[config.mk]
export PLATFORM = ihp-sg13g2
export DESIGN_NAME = estagio_execucao
export DESIGN_NICKNAME = d
export VERILOG_FILES = /design/src/rtl/estagio_execucao_pkg.sv /design/src/rtl/estagio_execucao_mult_div_iterativo.sv /design/src/rtl/estagio_execucao.sv
export SDC_FILE = /design/constraint.sdc
export NUM_CORES = 1
export LEC_CHECK = 0
export CAP_MARGIN = 10
export CORE_MARGIN = 18
export CORE_UTILIZATION = 25
export CTS_BUF_LIST = sg13g2_buf_8
export DETAILED_ROUTE_END_ITERATION = 10
export DONT_BUFFER_PORTS = 1
export SYNTH_ARGS = -nofsm -noshare
export SYNTH_HDL_FRONTEND = slang
export SYNTH_SLANG_ARGS = --single-unit
[constraint.sdc]
create_clock -name clock -period 4.35 [get_ports clock]
set_input_delay 0.2175 -clock clock [delete_from_list [all_inputs] [get_ports clock]]
set_output_delay 0.2175 -clock clock [all_outputs]
set_load 0.01 [all_outputs]
[src/rtl/estagio_execucao_pkg.sv]
// Shared definitions for the execute stage: ALU operation codes, mult/div
// FSM state encoding and a small op-classification helper.
package pacote_exec;

    localparam logic [4:0] ALU_OP_ADD   = 5'd0;
    localparam logic [4:0] ALU_OP_SUB   = 5'd1;
    localparam logic [4:0] ALU_OP_AND   = 5'd2;
    localparam logic [4:0] ALU_OP_OR    = 5'd3;
    localparam logic [4:0] ALU_OP_XOR   = 5'd4;
    localparam logic [4:0] ALU_OP_NOR   = 5'd5;
    localparam logic [4:0] ALU_OP_SLT   = 5'd6;
    localparam logic [4:0] ALU_OP_SLTU  = 5'd7;
    localparam logic [4:0] ALU_OP_SLL   = 5'd8;
    localparam logic [4:0] ALU_OP_SRL   = 5'd9;
    localparam logic [4:0] ALU_OP_SRA   = 5'd10;
    localparam logic [4:0] ALU_OP_LUI   = 5'd11;
    localparam logic [4:0] ALU_OP_MULT  = 5'd12;
    localparam logic [4:0] ALU_OP_MULTU = 5'd13;
    localparam logic [4:0] ALU_OP_DIV   = 5'd14;
    localparam logic [4:0] ALU_OP_DIVU  = 5'd15;
    localparam logic [4:0] ALU_OP_MFHI  = 5'd16;
    localparam logic [4:0] ALU_OP_MFLO  = 5'd17;

    // Iterative mult/div unit states
    typedef enum logic [1:0] {
        OCIOSO  = 2'd0,
        OCUPADO = 2'd1,
        FIM     = 2'd2
    } estado_md_t;

    // True for the four ops handled by the iterative unit
    function automatic logic eh_mult_div(input logic [4:0] op);
        return (op == ALU_OP_MULT) || (op == ALU_OP_MULTU) ||
               (op == ALU_OP_DIV)  || (op == ALU_OP_DIVU);
    endfunction

endpackage

[src/rtl/estagio_execucao_mult_div_iterativo.sv]
// Iterative MULT/MULTU/DIV/DIVU unit. Signed ops work on magnitudes and fix
// the signs when HI/LO are produced. One shift-add (mult) or restoring
// subtract (div) step per OCUPADO cycle; `done` pulses in the last step and
// hi/lo are valid during that cycle only.
module mult_div_iterativo
    import pacote_exec::*;
#(
    parameter int LARGURA   = 32,
    parameter int CICLOS_MD = 32
)
(
    input  logic               clock,
    input  logic               reset,
    input  logic               start,
    input  logic               abort,
    input  logic               op_div,
    input  logic               op_signed,
    input  logic [LARGURA-1:0] a,
    input  logic [LARGURA-1:0] b,
    output estado_md_t         estado,
    output logic               done,
    output logic [LARGURA-1:0] hi,
    output logic [LARGURA-1:0] lo
);

    localparam int CW = (CICLOS_MD > 1) ? $clog2(CICLOS_MD) : 1;
    localparam logic [CW-1:0] ULTIMO = CW'(CICLOS_MD - 1);

    estado_md_t           estado_reg, estado_next;
    logic [CW-1:0]        contador_reg, contador_next;
    // mult: {partial product, multiplier}; div: {remainder, quotient}
    logic [2*LARGURA-1:0] acc_reg, acc_next;
    logic [LARGURA-1:0]   operando_reg;
    logic [LARGURA-1:0]   dividendo_reg;
    logic                 eh_div_reg;
    logic                 neg_q_reg;
    logic                 neg_r_reg;
    logic                 div_zero_reg;

    logic                 aceita;
    logic [LARGURA-1:0]   mag_a, mag_b;
    logic [LARGURA:0]     soma_mult;
    logic [LARGURA:0]     deslocado, diferenca;
    logic [LARGURA-1:0]   resto;
    logic [2*LARGURA-1:0] passo_mult, passo_div, passo, produto;
    logic [LARGURA-1:0]   quoc, rest;

    assign aceita = (estado_reg == OCIOSO) && start;
    assign mag_a  = (op_signed && a[LARGURA-1]) ? -a : a;
    assign mag_b  = (op_signed && b[LARGURA-1]) ? -b : b;
    assign estado = estado_reg;

    // One iteration of either algorithm, computed from the current accumulator
    always_comb begin
        soma_mult  = {1'b0, acc_reg[2*LARGURA-1:LARGURA]} +
                     (acc_reg[0] ? {1'b0, operando_reg} : '0);
        passo_mult = {soma_mult, acc_reg[LARGURA-1:1]};
        deslocado  = {acc_reg[2*LARGURA-1:LARGURA], acc_reg[LARGURA-1]};
        diferenca  = deslocado - {1'b0, operando_reg};
        resto      = diferenca[LARGURA] ? deslocado[LARGURA-1:0] : diferenca[LARGURA-1:0];
        passo_div  = {resto, acc_reg[LARGURA-2:0], ~diferenca[LARGURA]};
        passo      = eh_div_reg ? passo_div : passo_mult;
    end

    // Sign correction and divide-by-zero override on the final step
    always_comb begin
        produto = neg_q_reg ? -passo : passo;
        quoc    = passo[LARGURA-1:0];
        rest    = passo[2*LARGURA-1:LARGURA];
        if (eh_div_reg) begin
            lo = div_zero_reg ? '1 : (neg_q_reg ? -quoc : quoc);
            hi = div_zero_reg ? dividendo_reg : (neg_r_reg ? -rest : rest);
        end else begin
            hi = produto[2*LARGURA-1:LARGURA];
            lo = produto[LARGURA-1:0];
        end
    end

    // Next-state logic: accept, iterate, finish, or abort on flush
    always_comb begin
        estado_next   = estado_reg;
        contador_next = contador_reg;
        acc_next      = acc_reg;
        done          = 1'b0;
        case (estado_reg)
            OCIOSO: begin
                if (start) begin
                    estado_next   = OCUPADO;
                    contador_next = '0;
                    acc_next      = {{LARGURA{1'b0}}, mag_a};
                end
            end
            OCUPADO: begin
                if (abort) begin
                    estado_next   = OCIOSO;
                    contador_next = '0;
                end else begin
                    acc_next      = passo;
                    contador_next = contador_reg + CW'(1);
                    if (contador_reg == ULTIMO) begin
                        done          = 1'b1;
                        estado_next   = FIM;
                        contador_next = '0;
                    end
                end
            end
            FIM: begin
                estado_next = OCIOSO;
            end
            default: begin
                estado_next = OCIOSO;
            end
        endcase
    end

    // State, counter, accumulator and operand capture
    always_ff @(posedge clock) begin
        if (reset) begin
            estado_reg    <= OCIOSO;
            contador_reg  <= '0;
            acc_reg       <= '0;
            operando_reg  <= '0;
            dividendo_reg <= '0;
            eh_div_reg    <= 1'b0;
            neg_q_reg     <= 1'b0;
            neg_r_reg     <= 1'b0;
            div_zero_reg  <= 1'b0;
        end else begin
            estado_reg   <= estado_next;
            contador_reg <= contador_next;
            acc_reg      <= acc_next;
            if (aceita) begin
                operando_reg  <= mag_b;
                dividendo_reg <= a;
                eh_div_reg    <= op_div;
                neg_q_reg     <= op_signed && (a[LARGURA-1] ^ b[LARGURA-1]);
                neg_r_reg     <= op_signed && a[LARGURA-1];
                div_zero_reg  <= (b == '0);
            end
        end
    end

endmodule

[src/rtl/estagio_execucao.sv]
// MIPS32 execute stage: single-cycle ALU, HI/LO registers, EX/MEM register
// and the stall request while the iterative mult/div unit is busy.
// Optional build macro EXEC_OVERFLOW_TRAP_EN adds signed-overflow trapping
// on ADD/SUB and the excecao_overflow output.
module estagio_execucao
    import pacote_exec::*;
#(
    parameter int LARGURA   = 32,
    parameter int CICLOS_MD = 32
)
(
    input  logic               clock,
    input  logic               reset,
    input  logic               in_valido,
    input  logic [4:0]         in_alu_op,
    input  logic [LARGURA-1:0] in_a,
    input  logic [LARGURA-1:0] in_b,
    input  logic [4:0]         in_shamt,
    input  logic [4:0]         in_rd,
    input  logic               in_reg_write,
    input  logic               limpar,
    output logic               parada,
    output logic               out_valido,
    output logic [LARGURA-1:0] out_resultado,
    output logic [4:0]         out_rd,
    output logic               out_reg_write
`ifdef EXEC_OVERFLOW_TRAP_EN
    ,
    output logic               excecao_overflow
`endif
);

    logic [LARGURA-1:0] hi_reg, lo_reg;
    logic [LARGURA-1:0] md_hi, md_lo;
    logic               md_done;
    estado_md_t         md_estado;
    logic               inicio_md;
    logic               op_div, op_signed;
    logic [LARGURA-1:0] soma, diferenca;
    logic [LARGURA-1:0] resultado_alu;

    logic               out_valido_reg;
    logic [LARGURA-1:0] out_resultado_reg;
    logic [4:0]         out_rd_reg;
    logic               out_reg_write_reg;

    assign inicio_md = in_valido && eh_mult_div(in_alu_op) && !limpar;
    assign op_div    = (in_alu_op == ALU_OP_DIV)  || (in_alu_op == ALU_OP_DIVU);
    assign op_signed = (in_alu_op == ALU_OP_MULT) || (in_alu_op == ALU_OP_DIV);
    assign parada    = ((md_estado == OCIOSO) && inicio_md) || (md_estado == OCUPADO);
    assign soma      = in_a + in_b;
    assign diferenca = in_a - in_b;

    assign out_valido    = out_valido_reg;
    assign out_resultado = out_resultado_reg;
    assign out_rd        = out_rd_reg;
    assign out_reg_write = out_reg_write_reg;

    mult_div_iterativo #(
        .LARGURA   (LARGURA),
        .CICLOS_MD (CICLOS_MD)
    ) u_mult_div (
        .clock     (clock),
        .reset     (reset),
        .start     (inicio_md),
        .abort     (limpar),
        .op_div    (op_div),
        .op_signed (op_signed),
        .a         (in_a),
        .b         (in_b),
        .estado    (md_estado),
        .done      (md_done),
        .hi        (md_hi),
        .lo        (md_lo)
    );

    // Single-cycle ALU result; shifts and LUI operate on the rt/immediate operand
    always_comb begin
        resultado_alu = '0;
        case (in_alu_op)
            ALU_OP_ADD:  resultado_alu = soma;
            ALU_OP_SUB:  resultado_alu = diferenca;
            ALU_OP_AND:  resultado_alu = in_a & in_b;
            ALU_OP_OR:   resultado_alu = in_a | in_b;
            ALU_OP_XOR:  resultado_alu = in_a ^ in_b;
            ALU_OP_NOR:  resultado_alu = ~(in_a | in_b);
            ALU_OP_SLT:  resultado_alu = {{(LARGURA-1){1'b0}}, ($signed(in_a) < $signed(in_b))};
            ALU_OP_SLTU: resultado_alu = {{(LARGURA-1){1'b0}}, (in_a < in_b)};
            ALU_OP_SLL:  resultado_alu = in_b << in_shamt;
            ALU_OP_SRL:  resultado_alu = in_b >> in_shamt;
            ALU_OP_SRA:  resultado_alu = $unsigned($signed(in_b) >>> in_shamt);
            ALU_OP_LUI:  resultado_alu = {in_b[15:0], {(LARGURA-16){1'b0}}};
            ALU_OP_MFHI: resultado_alu = hi_reg;
            ALU_OP_MFLO: resultado_alu = lo_reg;
            default:     resultado_alu = '0;
        endcase
    end

`ifdef EXEC_OVERFLOW_TRAP_EN
    logic overflow;
    logic excecao_reg;

    assign excecao_overflow = excecao_reg;

    // Signed overflow: operands' signs make overflow possible and result sign flips
    always_comb begin
        overflow = 1'b0;
        if (in_alu_op == ALU_OP_ADD)
            overflow = (in_a[LARGURA-1] == in_b[LARGURA-1]) && (soma[LARGURA-1] != in_a[LARGURA-1]);
        else if (in_alu_op == ALU_OP_SUB)
            overflow = (in_a[LARGURA-1] != in_b[LARGURA-1]) && (diferenca[LARGURA-1] != in_a[LARGURA-1]);
    end
`endif

    // HI/LO are written only by a completed, unflushed mult/div
    always_ff @(posedge clock) begin
        if (reset) begin
            hi_reg <= '0;
            lo_reg <= '0;
        end else if (md_done) begin
            hi_reg <= md_hi;
            lo_reg <= md_lo;
        end
    end

    // EX/MEM register: flush beats everything, stall cycles insert bubbles
    always_ff @(posedge clock) begin
        if (reset || limpar) begin
            out_valido_reg    <= 1'b0;
            out_resultado_reg <= '0;
            out_rd_reg        <= '0;
            out_reg_write_reg <= 1'b0;
`ifdef EXEC_OVERFLOW_TRAP_EN
            excecao_reg       <= 1'b0;
`endif
        end else if (md_estado == FIM) begin
            out_valido_reg    <= 1'b1;
            out_resultado_reg <= '0;
            out_rd_reg        <= in_rd;
            out_reg_write_reg <= 1'b0;
`ifdef EXEC_OVERFLOW_TRAP_EN
            excecao_reg       <= 1'b0;
`endif
        end else if (parada || !in_valido) begin
            out_valido_reg    <= 1'b0;
            out_resultado_reg <= '0;
            out_rd_reg        <= '0;
            out_reg_write_reg <= 1'b0;
`ifdef EXEC_OVERFLOW_TRAP_EN
            excecao_reg       <= 1'b0;
`endif
        end else begin
            out_valido_reg    <= 1'b1;
            out_resultado_reg <= resultado_alu;
            out_rd_reg        <= in_rd;
`ifdef EXEC_OVERFLOW_TRAP_EN
            out_reg_write_reg <= in_reg_write && !overflow;
            excecao_reg       <= overflow;
`else
            out_reg_write_reg <= in_reg_write;
`endif
        end
    end

endmodule

==> impl_metrics.py, run 1 <==
metrics = {
    "outcome": {
        "status": "finished clean",
    },
    "route": {
        "route.metal3.wl_um": 70700,
        "drt_iter0_markers": 2580,
        "post_drt_wl_per_cell_um": 34.4,
        "vias_per_cell": 7.06,
        "antenna_left": 0,
        "wl_metal2_um": 70700,
        "vias": 31500,
        "routed_wl_um": 153000,
        "wl_metal4_um": 11500,
        "topRoutingLayerUsed": "Metal5",
        "first_pass_iters": 5,
        "drcViolationCount": 0,
    },
    "synthesis": {
        "netlist_area_um2": 52600,
        "synth_area_leader_cell": "dfrbpq_1",
        "ys_seq_area_share_pct": 22.6,
        "synth.area.top_cells": "dfrbpq_1 23%, nor2_1 8.1%, a21oi_1 7.3%",
        "ys_seq_elements": 242,
        "yosysMostFrequentCell": "nor2_1",
        "synthFlopType": "dfrbpq_1",
        "yosys_warnings": 1,
        "synthTopCellsByCount": "583 x nor2_1, 471 x buf_1, 424 x a21oi_1",
        "syn-mean-instance-area_um2": 11.8,
        "synth_cell_types": 39,
        "syn-instance-count": 4449,
        "synth_top_area_share_pct": 22.6,
    },
    "global_route": {
        "track_usage_pct": 7.80,
        "antenna_found_initial": 3,
        "grt_overflow_total": 0,
        "grt_start_max_net_pins": 156,
        "grt_pass1_wl_um": 223000,
        "grt_pass1_vias": 29900,
    },
    "worst_setup_path": {
        "crit_type": "reg2reg",
        "worst_ep_arrival_time_ps": 4100,
        "crit_fanout": 7,
        "r2r_cells": 22,
        "required_ps": 4530,
        "critPathCaptureType": "flop",
        "start_kind": "flop",
    },
    "pwr": {
        "p_leak_nw": 9890,
        "power_switching_mw": 1.29,
        "vdd_drop_max_mv": 8.88,
        "swShare_pct": 23.7,
        "p_int_mw": 4.13,
        "p_comb_share_pct": 18.0,
        "p_seq_share_pct": 56.2,
        "power_frac_clock_pct": 25.8,
        "p_total_mw": 5.43,
        "powerDensity_nw_per_um2": 103,
    },
    "timing": {
        "fmax_ghz": 0.255,
        "hold_violations": 0,
        "fin_tns_setup_ps": 0,
        "drv_fanout": 0,
        "worst_slew_pin_slew_ps": 699,
        "setup_viol": 0,
        "period_share_pct": 90.3,
        "slew_violations": 0,
        "relSlewSlack_pct": 72.1,
        "min_period_ps": 3930,
        "finalClockSkew_ps": 29.8,
        "rsz0062_at_grt": "false",
    },
    "floorplan": {
        "die_w_um": 495,
        "initial_core_util_pct": 25.1,
        "nWellTaps": 0,
        "core_area_um2": 209000,
        "die_y_um": 495,
        "die_area_um2": 245000,
        "num_io_pins": 124,
        "num_rows": 121,
    },
    "finish": {
        "area_growth_syn_to_layout_pct": 0.549,
        "fillerInstances": 14800,
        "n_antenna_cell": 0,
        "final_nets": 4543,
        "largest_reg_flops": 64,
        "drive_gt1_share_pct": 1.66,
    },
    "placed_design": {
        "gp_congestion": 0.533,
        "hpwl_um": 124000,
        "io_buffer_count": 0,
    },
    "clock_network": {
        "clkTransAtPathRegs_ps": 40,
        "cts_tree": "built",
        "cts_buffers": 41,
        "cts_max_level": 3,
        "clk_latency_ps": 320,
        "clockBufferDepth": 3,
        "root_buffer": "buf_8",
        "clock-sinks": 242,
    },
    "run": {
        "drv_cap": 0,
    },
    "min_path": {
        "holdPathStages": 2,
        "hold_class": "in2reg",
    },
}
routing by layer:
metal   track usage [%]  up-vias
Metal1                -    15100
Metal2             18.0    14700
Metal3             13.1     1634
Metal4            0.454       49
Metal5           0.0511        -
layout by cell type, fill, tap and decap left out, types with 6 or more instances in the layout:
cell	n
nor3_1	186
nor4_1	54
nor4_2	10
buf_8	42
a221oi_1	127
o21ai_1	369
or2_1	48
and2_1	75
nand3b_1	24
nand2b_1	113
tiehi	242
dfrbpq_1	242
nor2_1	583
or3_1	24
mux2_1	181
nand2_1	407
and3_1	28
nor2b_1	109
buf_1	315
dlygate4sd3_1	7
and4_1	20
or4_1	17
nand4_1	60
xor2_1	93
xnor2_1	198
a22oi_1	119
buf_2	6
a21o_1	62
inv_1	130
a21oi_1	424
nand3_1	129
layout make-up:
cell class	instances	area, um^2	area share [%]
timing repair buffer	329	2470	4.67
sequential	242	11900	22.4
clock buffer	42	991	1.87
clock inverter	5	36.3	0.0687
multi-input combinational	3473	35000	66.3
tie	242	1760	3.32
inverter	130	711	1.35
per-stage QoR:
step | std cells | setup slack (ps) | instance area, um^2 | util, % | hold WS, ps
floorplan | 4690 | 1140 | 54300 | - | 274
global placement | 4401 | 441 | 51600 | 24.7 | 287
detailed placement | 4401 | 309 | 51600 | 24.7 | 292
CTS | 4454 | 262 | 52800 | 25.2 | 2.91
global route | 4463 | 84.7 | 52800 | 25.2 | 0.348
finish | 4463 | 423 | 52800 | 25.2 | 20.6
power by group through the flow:
stage                     combinational, mW  sequential (mW)  clock, mW
after floorplan                       0.876             3.07          0
after global placement                0.926             3.08          0
after detailed placement              0.936             3.08          0
after CTS                             0.945             3.05       1.41
after global routing                   1.06             3.05       1.50
final                                 0.978             3.05       1.40
critical path, stage by stage, from the launching register on:
cell and delay [ps]:
dfrbpq_1 250, nand2b_1 170, a221oi_1 300, o21ai_1 140, nor3_1 220, o21ai_1 100, buf_2 110, and3_2 140
nor4_2 140, buf_2 150, buf_1 190, buf_1 150, nor4_1 70, xor2_1 100, a21oi_1 200, and4_1 290
and4_1 240, buf_1 160, nand4_1 210, o21ai_1 150, xor2_1 130, a21oi_1 80, a21oi_1 90
path summary, 6_finish.rpt:
kind,startpoint,slack (ps),to
worst min register to register,u_mult_div.dividendo_reg[2]$_SDFFE_PP0P_,300,u_mult_div.dividendo_reg[2]$_SDFFE_PP0P_
worst max register to register,u_mult_div.operando_reg[5]$_SDFFE_PP0P_,420,hi_reg[22]$_SDFFE_PP0P_
worst min-delay path,in_a[24],20,u_mult_div.dividendo_reg[24]$_SDFFE_PP0P_
worst max-delay path,u_mult_div.operando_reg[5]$_SDFFE_PP0P_,420,hi_reg[22]$_SDFFE_PP0P_
cells by family (layout without fill, tap and decap cells):
| group | Yosys count | after routing | share of synthesized area, % |
|---|---|---|---|
| AOI/OAI and AO/OA | 1104 | 1104 | 21.2 |
| buffers and inverters | 733 | 506 | 10.8 |
| xor gates and xnor gates | 291 | 291 | 8.04 |
| muxes | 184 | 184 | 6.47 |
| and+or+nand+nor | 1894 | 1894 | 30.9 |
| DFF | 242 | 242 | 22.6 |
| other | 1 | 242 | 0.0138 |
timing repair:
action	in CTS	in global routing
hold endpoints to repair	6	1
endpoints found under the setup margin	0	11
hold buffers	6	1
setup buffers	0	8
resized for setup	0	0
No activity file was read; power rests on OpenSTA's default activity.
==> run 2, diff against run 1 <==
- clock period: 4.35 -> 3.9 ns (I/O delays scaled with it)
==> run 2 against run 1 <==
Critical path depth rose by 2. Global-route usage barely moved. Cell area rose by 1.3%. Sequential power rose by 11%. Via count rose by 1.0%. Final cell count rose by 1.4%.
==> impl_metrics.py, run 2 (same netlist as run 1, synthesis figures left out) <==
metrics = {
    "placed_design": {
        "hpwl_um": 124000,
        "placedCellCount": 4409,
        "io_buffer_count": 0,
        "gp_congestion": 0.532,
    },
    "global_route": {
        "track_usage_pct": 7.82,
        "grt_pass1_wl_um": 224000,
        "antenna_found_initial": 6,
        "grt_overflow_total": 0,
        "grt_start_max_net_pins": 156,
        "grt_pass1_vias": 29900,
    },
    "finish": {
        "fillerInstances": 14800,
        "drive_gt1_share_pct": 2.04,
        "stdcell_count": 4526,
        "mostFrequentLayoutCells": "583 x nor2_1, 423 x a21oi_1, 407 x nand2_1, 369 x o21ai_1, 330 x buf_1",
        "fin_util_pct": 25.5,
        "final_common_cell": "nor2_1",
        "largest_reg_flops": 64,
        "final_nets": 4587,
        "area_growth_syn_to_layout_pct": 1.82,
        "seq_area_um2": 11900,
        "multiInputGateArea_um2": 35000,
    },
    "route": {
        "routed_wl_um": 154000,
        "antenna_left": 0,
        "vias": 31800,
        "vias_per_cell": 7.03,
        "post_drt_wl_per_cell_um": 34.0,
        "drcViolationCount": 0,
        "route.metal3.wl_um": 69600,
        "drt_iter0_markers": 2578,
        "wl_metal4_um": 12000,
        "wl_metal2_um": 71400,
        "first_pass_iters": 5,
    },
    "timing": {
        "fin_tns_setup_ps": 0,
        "relSlewSlack_pct": 73.5,
        "slew_violations": 0,
        "drv_fanout": 0,
        "min_period_ps": 3710,
        "setup_viol": 0,
        "fmax_ghz": 0.270,
        "finalClockSkew_ps": 31.9,
        "period_share_pct": 95.1,
        "worst_slew_pin_slew_ps": 664,
        "hold_violations": 0,
    },
    "floorplan": {
        "core_area_um2": 209000,
        "num_rows": 121,
        "die_area_um2": 245000,
        "num_io_pins": 124,
        "die_w_um": 495,
        "nWellTaps": 0,
        "die_y_um": 495,
        "initial_core_util_pct": 25.1,
    },
    "clock_network": {
        "clockBufferDepth": 3,
        "root_buffer": "buf_8",
        "clk_latency_ps": 330,
        "cts_tree": "built",
        "clock-sinks": 242,
        "clkTransAtPathRegs_ps": 30,
        "cts_buffers": 41,
        "cts_max_level": 3,
    },
    "worst_setup_path": {
        "reg2reg_to": "hi_reg[26]$_SDFFE_PP0P_",
        "r2r_cells": 24,
        "timing.rr.start": "u_mult_div.operando_reg[0]$_SDFFE_PP0P_",
        "startpoint": "u_mult_div.operando_reg[0]$_SDFFE_PP0P_",
        "start_kind": "flop",
        "crit_fanout": 6,
        "critPathCaptureType": "flop",
        "required_ps": 4050,
        "worst_ep_arrival_time_ps": 3860,
        "cp-endpoint": "hi_reg[26]$_SDFFE_PP0P_",
        "crit_type": "reg2reg",
        "r2r_slack_ps": 190,
    },
    "pwr": {
        "powerDensity_nw_per_um2": 114,
        "p_leak_nw": 9860,
        "vdd_drop_max_mv": 2.39,
    },
    "run": {
        "drv_cap": 0,
    },
    "min_path": {
        "holdPathStages": 2,
        "worstHoldStart": "in_a[22]",
        "hold_class": "in2reg",
    },
    "outcome": {
        "status": "finished clean",
    },
}
[run 2: what timing repair did]
item                                   4_1_cts  5_1_grt
resized for setup                            1        6
setup buffers                                8       20
hold buffers                                23        0
endpoints found under the hold margin       23        0
pin swaps                                    3       11
setup endpoints to repair                    8       32
[run 2: worst min-delay path by stage]
stage / to / slack [ps]
floorplan: hi_reg[28]$_SDFFE_PP0P_ / 270
global placement: out_reg_write$_SDFF_PP0_ / 280
detailed placement: out_reg_write$_SDFF_PP0_ / 280
CTS: u_mult_div.dividendo_reg[0]$_SDFFE_PP0P_ / 0.08
global route: u_mult_div.dividendo_reg[23]$_SDFFE_PP0P_ / 0.4
finish: u_mult_div.dividendo_reg[22]$_SDFFE_PP0P_ / 3
[run 2: cell type report]
cell class | instances | area share (%)
Multi-Input combinational cell | 3473 | 65.5
Clock buffer | 43 | 1.90
Sequential cell | 242 | 22.2
Inverter | 130 | 1.33
Tie cell | 242 | 3.28
Antenna cell | 19 | 0.193
Clock inverter | 4 | 0.0543
Timing Repair Buffer | 373 | 5.59
[run 2: metal layers]
metal	GRT usage [%]	share of wire, %	vias up
Metal1	-	-	15300
Metal2	18.3	46	14900
Metal3	12.9	45	1585
Metal4	0.503	7.8	74
Metal5	0.0594	0.55	-
[run 2: critical path, stage by stage, from the launching register on]
cell and delay [ps]:
dfrbpq_1 230, nand2b_1 130, a221oi_1 310, nor3_1 150
nor3_2 140, o21ai_1 80, buf_2 110, and3_2 130
nor4_2 130, buf_2 130, buf_1 110, nor3_2 80
buf_8 100, buf_1 70, a21o_1 130, a221oi_1 260
nand4_1 160, buf_2 120, nor4_2 130, buf_2 140
nand4_1 150, o21ai_1 140, xor2_1 150, a22oi_1 90
a221oi_1 180
[run 2: per-stage QoR]
| stage | hold WS (ps) | setup WS [ps] | power [mW] | cell area, um^2 |
|---|---|---|---|---|
| detailed placement | 282 | -104 | 4.48 | 51700 |
| floorplan | 274 | 688 | 4.40 | 54300 |
| finish | 3.21 | 191 | 6.09 | 53500 |
| global placement | 282 | -28.2 | 4.47 | 51700 |
| CTS | 0.0817 | -16.9 | 6.05 | 53200 |
| global route | 0.351 | -82.6 | 6.30 | 53400 |
[run 2: where the power goes]
part / switching (mW) / total [mW] / internal [mW]
registers: 0.0169 / 3.40 / 3.39
logic: 0.680 / 1.13 / 0.452
clock network: 0.731 / 1.56 / 0.819
==> run 3, diff against run 2 <==
- CELL_PAD_IN_SITES_DETAIL_PLACEMENT: unset -> 1
- CELL_PAD_IN_SITES_GLOBAL_PLACEMENT: unset -> 1
- CORE_UTILIZATION: 25 -> 51
- PLACE_DENSITY_LB_ADDON: unset -> 0.1
==> run 3 against run 2 <==
The flow now finishes with violations (hold timing). Clock power about the same. Combinational power increased by 4%. Sequential power about the same. First-iteration DRC count increased by 2.0%. Power increased by 1.3%. Register-to-register slack got worse by 40 ps. Flip-flop and latch count unchanged. Largest power group unchanged.
==> impl_metrics.py, run 3 (same netlist as run 1, synthesis figures left out) <==
metrics = {
    "route": {
        "vias_per_cell": 7.06,
        "post_drt_wl_per_cell_um": 36.0,
        "drt_iter0_markers": 2629,
        "drcViolationCount": 0,
        "antenna_left": 0,
        "routed_wl_um": 165000,
        "first_pass_iters": 5,
        "vias": 32300,
    },
    "worst_setup_path": {
        "critPathCaptureType": "flop",
        "r2r_cells": 29,
        "crit_type": "reg2reg",
        "max_stage_delay_ps": 260,
        "crit_top_cell": "buf_1",
        "timing.rr.start": "u_mult_div.operando_reg[10]$_SDFFE_PP0P_",
        "critPathTopFamily": "simple AND/OR/NAND/NOR gates",
        "crit_fanout": 8,
        "cp_slowest_cell": "dfrbpq_1",
        "start_kind": "flop",
        "r2r_slack_ps": 150,
        "required_ps": 4100,
        "reg2reg_to": "hi_reg[31]$_SDFFE_PP0P_",
        "cp_num_buf_inv": 12,
        "worst_ep_arrival_time_ps": 3940,
    },
    "finish": {
        "final_common_cell": "nor2_1",
        "area_growth_syn_to_layout_pct": 2.97,
        "final_nets": 4659,
        "largest_reg_flops": 64,
        "drive_gt1_share_pct": 2.25,
        "n_antenna_cell": 0,
        "mostFrequentLayoutCells": "582 x nor2_1, 423 x a21oi_1, 407 x nand2_1, 379 x buf_1, 369 x o21ai_1",
        "fin_util_pct": 53.2,
    },
    "global_route": {
        "grt_pass1_wl_um": 240000,
        "track_usage_pct": 16.3,
        "grt_overflow_total": 0,
        "antenna_found_initial": 0,
        "grt_start_max_net_pins": 146,
        "grt_pass1_vias": 31400,
    },
    "timing": {
        "slew_violations": 0,
        "worst_slew_pin_slew_ps": 704,
        "setup_viol": 0,
        "drv_fanout": 0,
        "hold_violations": 44,
        "holdWs_ps": -30.6,
        "min_period_ps": 3750,
        "fmax_ghz": 0.267,
        "period_share_pct": 96.1,
        "finalClockSkew_ps": 19.3,
        "relSlewSlack_pct": 71.9,
        "fin_tns_setup_ps": 0,
    },
    "clock_network": {
        "root_buffer": "buf_8",
        "clock-sinks": 242,
        "clkTransAtPathRegs_ps": 40,
        "cts_max_level": 3,
        "cts_tree": "built",
        "cts_buffers": 41,
        "clockBufferDepth": 3,
        "clk_latency_ps": 320,
    },
    "floorplan": {
        "core_area_um2": 102000,
        "num_rows": 84,
        "initial_core_util_pct": 51.6,
        "die_w_um": 357,
        "nWellTaps": 0,
        "num_io_pins": 124,
        "die_area_um2": 127000,
        "die_y_um": 357,
    },
    "min_path": {
        "worstHoldStart": "reset",
        "worstHoldEndpoint": "u_mult_div.dividendo_reg[3]$_SDFFE_PP0P_",
        "holdPathStages": 1,
        "hold_class": "in2reg",
    },
    "outcome": {
        "violations": "hold timing",
        "status": "finished, violations left",
    },
    "run": {
        "drv_cap": 0,
    },
    "placed_design": {
        "gp_congestion": 0.546,
        "hpwl_um": 129000,
        "io_buffer_count": 0,
    },
    "pwr": {
        "p_leak_nw": 2700,
        "powerDensity_nw_per_um2": 114,
        "vdd_drop_max_mv": 2.58,
    },
}
==> run 3: changes by cell type in the layout (fill, tap and decap cells not counted), sizes merged <==
cell         change
dlygate4sd3     +17
buf             +55
antennanp       -19
inv              +2
==> run 3: per-layer routing <==
metal | GRT usage (%) | wire [um] | vias to the layer above
Metal2 | 40.2 | 81000 | 15600
Metal1 | - | - | 15400
Metal5 | 0.0804 | 326 | -
Metal4 | 0.779 | 10700 | 33
Metal3 | 25.6 | 72900 | 1305
==> run 3: report_power, final <==
part | switching [mW] | total (mW) | internal (mW)
registers | 0.0160 | 3.40 | 3.38
clock network | 0.767 | 1.59 | 0.820
logic | 0.714 | 1.18 | 0.465
==> run 3: worst max-delay path by stage <==
stage                                        startpoint                 endpoint  slack [ps]  cells after the start
2_1_floorplan       u_mult_div.acc_reg[36]$_SDFFE_PP0P_  hi_reg[23]$_SDFFE_PP0P_         690                     28
3_3_place_gp    u_mult_div.operando_reg[5]$_SDFFE_PP0P_  hi_reg[30]$_SDFFE_PP0P_          80                     20
3_5_place_dp    u_mult_div.operando_reg[5]$_SDFFE_PP0P_  hi_reg[30]$_SDFFE_PP0P_         -50                     20
4_1_cts         u_mult_div.operando_reg[5]$_SDFFE_PP0P_  hi_reg[31]$_SDFFE_PP0P_           8                     19
5_1_grt        u_mult_div.operando_reg[10]$_SDFFE_PP0P_  hi_reg[26]$_SDFFE_PP0P_        -120                     29
6_report       u_mult_div.operando_reg[10]$_SDFFE_PP0P_  hi_reg[31]$_SDFFE_PP0P_         150                     29
==> run 3: cell type report <==
cell class,count,area [um^2]
clock inverter,6,36.3
inverter,130,713
clock buffer,43,1010
fill,7751,47700
timing repair buffer,445,3670
tie,242,1760
multi-input combinational,3473,35100
sequential,242,11900
==> run 3: through the flow <==
stage,hold WS [ps],setup slack [ps],total power [mW],cell area (um^2),cells
finish,-30.6,154,6.17,54100,4581
detailed placement,283,-52.3,4.51,51900,4438
global placement,283,79.9,4.49,51900,4438
floorplan,274,688,4.40,54300,4690
global route,5.64,-115,6.34,54100,4581
CTS,6.22,7.79,6.09,53600,4529
==> run 3: repair_timing <==
| action | in CTS | in global routing |
|---|---|---|
| setup endpoints to repair | 4 | 30 |
| endpoints found under the hold margin | 50 | 0 |
| setup buffers | 2 | 51 |
| hold buffers | 40 | 0 |
| pin swaps | 1 | 20 |
| resized for setup | 0 | 16 |
